==> src/rtl/jts16_trackball_rdctl.sv <==
// CPU read window over eight 12-bit trackball counters, with coherent low/high byte reads.
// Optional macro TRACKBALL_DELTA_EN: reads return the counter minus a per-channel reference.
module jts16_trackball_rdctl #(
   parameter int STALE_LINES = 4
)(
   input  logic        clk,
   input  logic        rst_n,
   input  logic        LHBL,
   input  logic        cs,
   input  logic        rnw,
   input  logic [3:0]  addr,
   input  logic [7:0]  din,
   input  logic [95:0] trackball,
   output logic [7:0]  dout,
   output logic        ok
);
   typedef enum logic {IDLE = 1'b0, HELD = 1'b1} ch_state_t;

   localparam logic [3:0] STALE = 4'(STALE_LINES);
`ifdef TRACKBALL_DELTA_EN
   localparam int SNAP_W = 12;
`else
   localparam int SNAP_W = 4;
`endif

   logic        cs_l, lhbl_l, armed_reg;
   logic        start, tick, rd_lo, rd_hi;
   logic [2:0]  ch;
   logic [7:0]  held_vec;
   logic [11:0] val [8];
   logic [3:0]  snap_nib [8];
   logic [11:0] cur;
   logic [3:0]  hi_nib;
   logic        unused_din;

   // armed_reg keeps a cs that is still high after reset from being taken as a new access
   assign ch     = addr[3:1];
   assign start  = cs & ~cs_l & armed_reg;
   assign tick   = lhbl_l & ~LHBL;
   assign rd_lo  = start & rnw & ~addr[0];
   assign rd_hi  = start & rnw & addr[0];
   assign cur    = val[ch];
   assign hi_nib = held_vec[ch] ? snap_nib[ch] : cur[11:8];
   assign unused_din = ^din;

`ifdef TRACKBALL_DELTA_EN
   logic wr;
   assign wr = start & ~rnw;
`endif

   generate
      for (genvar gi = 0; gi < 8; gi++) begin : g_ch
         ch_state_t         state_reg, state_next;
         logic [3:0]        cnt_reg, cnt_next;
         logic [SNAP_W-1:0] snap_reg;
         logic              sel;

         assign sel = (ch == 3'(gi));

`ifdef TRACKBALL_DELTA_EN
         logic [11:0] ref_reg;
         assign val[gi] = trackball[12*gi +: 12] - ref_reg;

         always_ff @(posedge clk) begin
            if (!rst_n)
               ref_reg <= '0;
            else if (sel && wr)
               ref_reg <= trackball[12*gi +: 12];
            else if (sel && rd_hi && state_reg == HELD)
               ref_reg <= ref_reg + snap_reg;
         end
`else
         assign val[gi] = trackball[12*gi +: 12];
`endif

         assign held_vec[gi] = (state_reg == HELD);
         assign snap_nib[gi] = snap_reg[SNAP_W-1 -: 4];

         // Accesses to this channel take priority over a coincident line tick
         always_comb begin
            state_next = state_reg;
            cnt_next   = cnt_reg;
            if (sel && rd_lo) begin
               state_next = HELD;
               cnt_next   = '0;
            end else if (sel && rd_hi) begin
               state_next = IDLE;
`ifdef TRACKBALL_DELTA_EN
            end else if (sel && wr && din[0]) begin
               state_next = IDLE;
`endif
            end else if (tick && state_reg == HELD) begin
               if (cnt_reg + 4'd1 >= STALE) begin
                  state_next = IDLE;
                  cnt_next   = STALE;
               end else begin
                  cnt_next = cnt_reg + 4'd1;
               end
            end
         end

         always_ff @(posedge clk) begin
            if (!rst_n) begin
               state_reg <= IDLE;
               cnt_reg   <= '0;
               snap_reg  <= '0;
            end else begin
               state_reg <= state_next;
               cnt_reg   <= cnt_next;
               if (sel && rd_lo)
                  snap_reg <= val[gi][11 -: SNAP_W];
            end
         end
      end
   endgenerate

   always_ff @(posedge clk) begin
      if (!rst_n) begin
         cs_l      <= 1'b0;
         lhbl_l    <= 1'b0;
         armed_reg <= 1'b0;
         ok        <= 1'b0;
         dout      <= '0;
      end else begin
         cs_l      <= cs;
         lhbl_l    <= LHBL;
         armed_reg <= armed_reg | ~cs;
         ok        <= start | (ok & cs);
         if (rd_lo)
            dout <= cur[7:0];
         else if (rd_hi)
            dout <= {{4{hi_nib[3]}}, hi_nib};
      end
   end

endmodule

==> config.mk <==
export PLATFORM = ihp-sg13g2
export DESIGN_NAME = jts16_trackball_rdctl
export DESIGN_NICKNAME = d
export VERILOG_FILES = /design/src/rtl/jts16_trackball_rdctl.sv
export SDC_FILE = /design/constraint.sdc
export NUM_CORES = 1
export LEC_CHECK = 0
export ABC_AREA = 1
export BUFFER_PORTS_ARGS = -buffer_cell sg13g2_buf_2
export CORE_ASPECT_RATIO = 1.1
export CORE_MARGIN = 25
export CORE_UTILIZATION = 55
export DETAILED_ROUTE_END_ITERATION = 8
export GPL_TIMING_DRIVEN = 1
export PLACE_DENSITY = 0.83
export RECOVER_POWER = 100
export SLEW_MARGIN = 20
export SYNTH_ARGS = -nofsm -noshare
export SYNTH_HDL_FRONTEND = slang
export SYNTH_SLANG_ARGS = --single-unit
==> constraint.sdc <==
create_clock -name clk -period 1.8 [get_ports clk]
set_clock_uncertainty 0.2 [all_clocks]
set_input_delay 0 -clock clk [delete_from_list [all_inputs] [get_ports clk]]
set_output_delay 0 -clock clk [all_outputs]
set_load 0.005 [all_outputs]
==> results of run 1 <==
## power groups by stage
stage	Sequential (uW)	Clock [uW]	Combinational, uW
after global placement	2330	0	301
after floorplan	2330	0	180
after detailed placement	2330	0	312
after CTS	2310	1150	453
final	2310	1160	514
after global routing	2310	1220	541
## cells in the mapped netlist, drive strengths merged
master / n
a22oi: 12
buf: 34
and2: 1
o21ai: 56
nand2: 142
dfrbpq: 76
tiehi: 1
a21oi: 89
nand3: 57
nand2b: 4
nor2: 75
nand4: 2
and3: 1
inv: 90
nor3: 14
nor4: 5
a221oi: 3
a21o: 2
nor2b: 23
## worst max-delay path, stage by stage
cell and delay, ns:
buf_2 0.11, dlygate4sd3_1 0.46, nand2_2 0.16, buf_2 0.17
o21ai_1 0.18, nor4_1 0.09, dlygate4sd3_1 0.39, nor3_1 0.11
nor2b_1 0.08, a21oi_1 0.14
## timing repair
item / CTS / global route
hold buffers: 115 / 1
endpoints found under the hold margin: 76 / 1
setup endpoints to repair: 0 / 15
resized for setup: 0 / 14
setup buffers: 0 / 12
## worst paths after layout
path / startpoint / end / slack (ns) / depth (start not counted)
hold / removal: trackball[56] / g_ch[4].snap_reg[0] / 0.02 / 4
setup reg to reg: cs_l / g_ch[0].snap_reg[1] / 0 / 10
hold reg to reg: g_ch[0].cnt_reg[1] / g_ch[0].cnt_reg[1] / 0.09 / 2
setup / recovery: addr[1] / dout[2] / -0.12 / 10
## metal layers
layer   up-vias  routed length (um)  track usage
Metal5        -                 245     0.000115
Metal4       45                6830       0.0482
Metal3      763               10100        0.150
Metal2     2992               14300        0.335
Metal1     2925                   -            -
## placed cells by master (no fill, tap or decap)
master | netlist | layout
and3_1 | 1 | 1
buf_8 | 4 | 17
buf_4 | 5 | 3
nor2_1 | 64 | 64
inv_2 | 4 | 5
nand3_1 | 57 | 57
buf_1 | 14 | 62
nand2b_1 | 4 | 4
nor3_1 | 14 | 14
inv_1 | 81 | 84
dlygate4sd3_1 | 0 | 114
nand4_1 | 2 | 2
dfrbpq_1 | 76 | 76
a221oi_1 | 3 | 3
nor4_1 | 5 | 5
a21oi_2 | 1 | 1
nand2_1 | 135 | 134
nor2b_1 | 22 | 23
nand2_2 | 7 | 8
o21ai_1 | 56 | 56
buf_2 | 11 | 110
tiehi | 1 | 76
inv_4 | 5 | 5
a22oi_1 | 12 | 12
a21o_1 | 2 | 2
dlygate4sd2_1 | 0 | 1
a21oi_1 | 88 | 88
and2_1 | 1 | 1
nor2_2 | 11 | 11
## per-stage QoR
step	util	area (sq um)	total power (uW)	worst slack [ns]	hold WS [ns]
final	0.830	12700	3980	-0.116	0.0159
after CTS	0.822	12600	3910	0.0435	0.00461
after global routing	0.830	12700	4070	-0.117	0.00855
after floorplan	-	9320	2510	0.559	-0.121
after global placement	0.673	10300	2630	0.283	-0.0419
after detailed placement	0.673	10300	2640	0.222	-0.0356
## kinds of logic after synthesis
logic type	share of synthesized area
simple gates	0.300
compound gates	0.173
buf+inv	0.102
flops	0.424
other cells	0.000827
## area by class of cell
type | instances | area (sq um)
clock buffer | 17 | 392
clock inverter | 4 | 21.8
fill | 526 | 2620
inverter | 90 | 526
multi-input combinational | 486 | 4150
sequential | 76 | 3720
tie | 76 | 552
timing repair buffer | 290 | 3380
==> results.cfg, run 1 <==
[yosys]
syn_area_per_cell_sq_um = 12.8
ys_types = 28
synth_top_area_frac = 0.424
synth_warnings = 1
yosysTopAreaCell = dfrbpq_1
ys_ff_latch = 76
syn_area_sq_um = 8770
synthTopCellsByArea = dfrbpq_1 42%, nand2_1 11%, a21oi_1 9.1%
seq_area_frac_synth = 0.424
synthCells = 687

[pwr]
power.density_nw_per_um2 = 312
p_seq_frac = 0.580
p_sw_frac = 0.188
p_leak_uw = 0.282
peakVddDrop_mv = 7.78
pwr-share-clk = 0.291
p_int_uw = 3230
power_frac_comb = 0.129
power_switching_uw = 748

[final_layout]
largest_register_ffs = 32
layout.nets = 1150
diodes = 0
drive_above_1_share = 0.154
area_growth_pct = 45.2
final_cells = 1039

[timing]
fin_ws_ns = -0.116
hold_viol = 0
period_minus_slack_ns = 1.92
rsz0062_at_grt = true
slew_headroom = 0.852
worst_pin_slew_ns = 0.371
timing.final.max_slew_violations = 0
tns_ns = -0.186
drv_fanout = 1
setup_viol = 4
timing.fmax_mhz = 522
finalCritPeriodShare = 1.06

[clocking]
clkTransAtPathRegs_ns = 0.03
clk_latency_ns = 0.34
cts_tree = built
htreeDepth = 4
cts-root-buf = buf_4
clock-sinks = 76
cts_made_buffers = 17
clock_path_buffers = 2

[worst_setup_path]
critPathKind = in2reg
worstPathMaxFanout = 7
start_kind = input port
crit_required_ns = 1.79
end_kind = register
worstPathArrival_ns = 1.90

[placement]
dp_cells = 891
dp_hpwl_um = 18000
io_buffers = 113
globalplace.congestion = 0.519

[floorplanning]
row_count = 34
tap_cells = 0
pin_count = 122
start_util = 0.571
die_w_um = 170
die_h_um = 182
fp.dieArea_sq_um = 31100
core_sq_um = 15400

[outcome]
violations = max-fanout violations, negative setup slack
status = finished with violations

[flow_run]
maxCapViolations = 0

[drt]
drtIter0Drc = 836
dr.pass1.iters = 5
wl_per_cell_um = 30.3
ant_nets = 0
wl_um = 31500
drc = 0
route.vias.total = 6725
drt-vias-per-instance = 6.47

[global_routing]
globalRoute.totalOverflow = 0
gr-usage-all-layers = 0.127
antenna_found_initial = 0
grt_pass1_wl_um = 43900
grt_start_max_net_pins = 17
grt_pass1_vias = 6226

[min_path]
hold_class = in2reg
Note: power is estimated with default switching activity, not from simulation.
==> run 2: changes to the inputs <==
BUFFER_PORTS_ARGS = -buffer_cell sg13g2_buf_1   (was -buffer_cell sg13g2_buf_2)
CORE_UTILIZATION = 59   (was 55)
PLACE_DENSITY = 0.88   (was 0.83)
clock period = 2.5 ns   (was 1.8 ns; I/O delays follow)
==> results.cfg, run 2 (synthesis gave the netlist of run 1 again) <==
[floorplanning]
die_h_um = 178
fp.dieArea_sq_um = 29600
pin_count = 122
row_count = 33
core_sq_um = 14400
die_w_um = 166
start_util = 0.608
tap_cells = 0

[final_layout]
diodes = 0
mostFrequentLayoutCell = buf_1
stdcell_area_sq_um = 11900
final_cell_mix = 155 x buf_1, 138 x nand2_1, 90 x inv_1, 89 x a21oi_1, 87 x dlygate4sd3_1
area_growth_pct = 35.6
fin_util = 0.825
largest_register_ffs = 32
num-fill-cells = 511
layout.nets = 1107
drive_above_1_share = 0.0351

[clocking]
clk_latency_ns = 0.33
clock_path_buffers = 2
cts_made_buffers = 17
cts-root-buf = buf_4
clock-sinks = 76
clkTransAtPathRegs_ns = 0.04
cts_tree = built
htreeDepth = 4

[worst_setup_path]
end_kind = register
critPathKind = in2reg
worstPathMaxFanout = 8
start_kind = input port
crit_required_ns = 2.52
r2r_start = cs_l
crit_start = addr[1]
worstPathArrival_ns = 2.48

[timing]
slew_headroom = 0.889
finalCritPeriodShare = 0.983
hold_viol = 1
worst_pin_slew_ns = 0.278
whs_ns = -0.0169
fin_ws_ns = 0.0416
setup_viol = 0
drv_fanout = 1
timing.fmax_mhz = 407
timing.final.max_slew_violations = 0
rsz0062_at_grt = false
tns_ns = 0
period_minus_slack_ns = 2.46

[flow_run]
maxCapViolations = 0

[drt]
drtIter0Drc = 714
wl_metal4_um = 3740
drt-vias-per-instance = 6.22
drt-metal2-wl_um = 13700
route.vias.total = 6195
dr.pass1.iters = 5
routed-wl-metal3_um = 9500
wl_per_cell_um = 27.1
wl_um = 27000
ant_nets = 0
drc = 0

[pwr]
power_switching_uw = 512
p_leak_uw = 0.255
power.density_nw_per_um2 = 235
p_seq_frac = 0.594
power_frac_comb = 0.110
p_int_uw = 2280
p_sw_frac = 0.183
peakVddDrop_mv = 5.18
pwr-share-clk = 0.296

[placement]
placed_cell_area_sq_um = 10100
io_buffers = 113
dp_hpwl_um = 17800
post-place-ws_ns = 0.654
globalplace.congestion = 0.554

[min_path]
hold_start = addr[1]
hold_class = in2reg

[global_routing]
globalRoute.totalOverflow = 0
gr-usage-all-layers = 0.122
antenna_found_initial = 0
grt_pass1_vias = 5980
grt_pass1_wl_um = 41300
grt_start_max_net_pins = 17

[outcome]
violations = negative hold slack, max-fanout violations
status = finished with violations
-- run 2: stage by stage --
| stage | std cells | total power, uW | hold slack [ns] |
|---|---|---|---|
| after floorplan | 762 | 1810 | -0.121 |
| after global placement | 888 | 1880 | -0.0351 |
| after detailed placement | 888 | 1880 | -0.0326 |
| after CTS | 996 | 2770 | 0.00386 |
| after global routing | 996 | 2860 | -0.0107 |
| final | 996 | 2800 | -0.0169 |
-- run 2: power groups by stage --
stage               Clock (uW)  Sequential (uW)  Combinational [uW]
global placement             0             1680                 198
global route               873             1660                 329
finish                     829             1660                 307
CTS                        831             1660                 280
floorplan                    0             1680                 129
detailed placement           0             1680                 206
-- run 2: worst paths after layout --
check	endpoint	slack (ns)	cells past startpoint
worst min register to register	g_ch[2].cnt_reg[1]	0.09	2
worst max register to register	dout[6]	0.09	12
worst min-delay path	g_ch[3].state_reg	-0.02	4
worst max-delay path	dout[7]	0.04	12
-- run 2: metal layers --
layer	GRT usage	part of all wire	up-vias
Metal4	0.0250	0.14	4
Metal5	0	0.0023	-
Metal2	0.337	0.51	2794
Metal1	-	-	2836
Metal3	0.152	0.35	561
-- run 2: timing repair --
action / CTS / global route
hold endpoints to repair: 69 / 0
hold buffers: 87 / 0
setup endpoints to repair: 0 / 4
setup buffers: 0 / 0
resized for setup: 0 / 8
-- run 2: cell type report --
type	instances	area, sq um	share of cell area
Clock buffer	17	392	0.0329
Clock inverter	4	21.8	0.00183
Inverter	90	508	0.0427
Multi-Input combinational cell	486	4110	0.345
Sequential cell	76	3720	0.313
Tie cell	76	552	0.0463
Timing Repair Buffer	247	2600	0.218
-- run 2: worst max-delay path, cell delays in order --
cell           delay, ns
buf_1               0.14
dlygate4sd3_1       0.44
nor2_2              0.14
buf_4               0.17
buf_2               0.13
a22oi_1             0.09
nand3_1             0.05
dlygate4sd3_1       0.37
a21oi_1             0.07
dlygate4sd3_1       0.40
a21oi_1             0.08
dlygate4sd3_1       0.38
==> run 3: changes to the inputs <==
CORE_UTILIZATION = 55   (was 59)
PLACE_DENSITY = 0.83   (was 0.88)
==> results.cfg, run 3 (synthesis gave the netlist of run 1 again) <==
[placement]
placed_cell_area_sq_um = 10100
globalplace.congestion = 0.513
io_buffers = 113
dp_hpwl_um = 17100
dp_cells = 885
post-place-ws_ns = 0.646

[worst_setup_path]
critical-path-slowest-cell = dlygate4sd3_1
critPathMostFrequentCell = buf_2
worstPathCellList = buf_1 > dlygate4sd3_1 > nor2_2 > buf_2 > buf_2 > buf_2 > buf_2 > a21oi_1 > nand3_1 > dlygate4sd3_1 > nand2_1 > dlygate4sd3_1 > nand2_1 > nand2b_1 > a21oi_1
critPathMaxStageDelay_ns = 0.45
worstPathArrival_ns = 2.45
critPathTopFamily = buffers and inverters
worstPathMaxFanout = 8
crit_required_ns = 2.50
end_kind = register
critical_path_buf_inv_count = 8
start_kind = input port
critPathKind = in2reg

[pwr]
p_leak_uw = 0.301
peakVddDrop_mv = 4.74
power.density_nw_per_um2 = 236

[final_layout]
multiInputGateArea_sq_um = 4130
register_area_sq_um = 3720
area_growth_pct = 33.7
drive_above_1_share = 0.0417
diodes = 0
layout.nets = 1094
largest_register_ffs = 32
fin_util = 0.764
mostFrequentLayoutCell = buf_1
final_cell_mix = 152 x buf_1, 137 x nand2_1, 90 x inv_1, 89 x a21oi_1, 77 x dlygate4sd3_1
final_cells = 983
stdcell_area_sq_um = 11700
num-fill-cells = 691

[timing]
setup_viol = 0
rsz0062_at_grt = true
finalCritPeriodShare = 0.979
drv_fanout = 1
slew_headroom = 0.888
timing.fmax_mhz = 409
hold_viol = 0
whs_ns = 0.0241
worst_pin_slew_ns = 0.280
fin_ws_ns = 0.0536
timing.final.max_slew_violations = 0
period_minus_slack_ns = 2.45

[floorplanning]
core_sq_um = 15400
die_w_um = 170
fp.dieArea_sq_um = 31100
start_util = 0.571
die_h_um = 182
pin_count = 122
tap_cells = 0
row_count = 34

[flow_run]
maxCapViolations = 0

[global_routing]
gr-usage-all-layers = 0.104
grt_pass1_vias = 5546
grt_pass1_wl_um = 37200
globalRoute.totalOverflow = 0
grt_start_max_net_pins = 17
antenna_found_initial = 0

[clocking]
clock-sinks = 76
clkTransAtPathRegs_ns = 0.04
cts-root-buf = buf_4
clk_latency_ns = 0.33
cts_tree = built
cts_made_buffers = 17
htreeDepth = 4
post-cts-setup-buffers = 0
clock_path_buffers = 2

[outcome]
violations = max-fanout violations
status = finished with violations

[drt]
drtIter0Drc = 412
routed-wl-metal3_um = 8730
wl_um = 23700
wl_metal4_um = 1890
dr.pass1.iters = 5
wl_per_cell_um = 24.1
ant_nets = 0
drt-metal2-wl_um = 13100
drt-vias-per-instance = 5.80
drc = 0
route.vias.total = 5706

[min_path]
hold_class = in2reg
[run 3: what timing repair did]
action	CTS	global route
endpoints found under the hold margin	72	0
hold buffers	77	0
resized for setup	0	3
setup endpoints to repair	0	4
[run 3: area by class of cell]
class | count | area share
Inverter | 90 | 0.0433
Multi-Input combinational cell | 486 | 0.352
Sequential cell | 76 | 0.317
Clock buffer | 17 | 0.0334
Tie cell | 76 | 0.0470
Timing Repair Buffer | 234 | 0.205
Clock inverter | 4 | 0.00186
[run 3: power breakdown]
group / switching [uW] / internal (uW)
clock network: 338 / 487
registers: 3.85 / 1660
logic: 152 / 130
[run 3: worst reg2reg max path: stages (launching register included)]
cell and delay (ns):
dfrbpq_1 0.19, inv_4 0.03, nand2_2 0.05, nor2_2 0.14, buf_1 0.21, nand2_1 0.10
inv_1 0.10, nand2_1 0.08, nor2_1 0.14, buf_1 0.21, o21ai_1 0.12, a21oi_1 0.10
dlygate4sd3_1 0.39
[run 3: metrics by stage]
stage / total power (uW) / setup TNS (ns)
2_1_floorplan: 1810 / 0
3_3_place_gp: 1880 / 0
3_5_place_dp: 1880 / 0
4_1_cts: 2760 / 0
5_1_grt: 2860 / -0.0373
6_report: 2770 / 0
[run 3: path summary, 6_finish.rpt]
check / to / cells past startpoint / from / slack (ns)
setup / recovery: dout[4] / 15 / addr[1] / 0.05
hold / removal: dout[0] / 9 / trackball[20] / 0.02
setup reg to reg: g_ch[4].snap_reg[2] / 12 / cs_l / 0.32
hold reg to reg: g_ch[4].cnt_reg[1] / 2 / g_ch[4].cnt_reg[1] / 0.09
[run 3: metal layers]
layer	share of wire	track usage
Metal5	0.00088	0
Metal4	0.080	0.0110
Metal3	0.37	0.139
Metal2	0.55	0.283
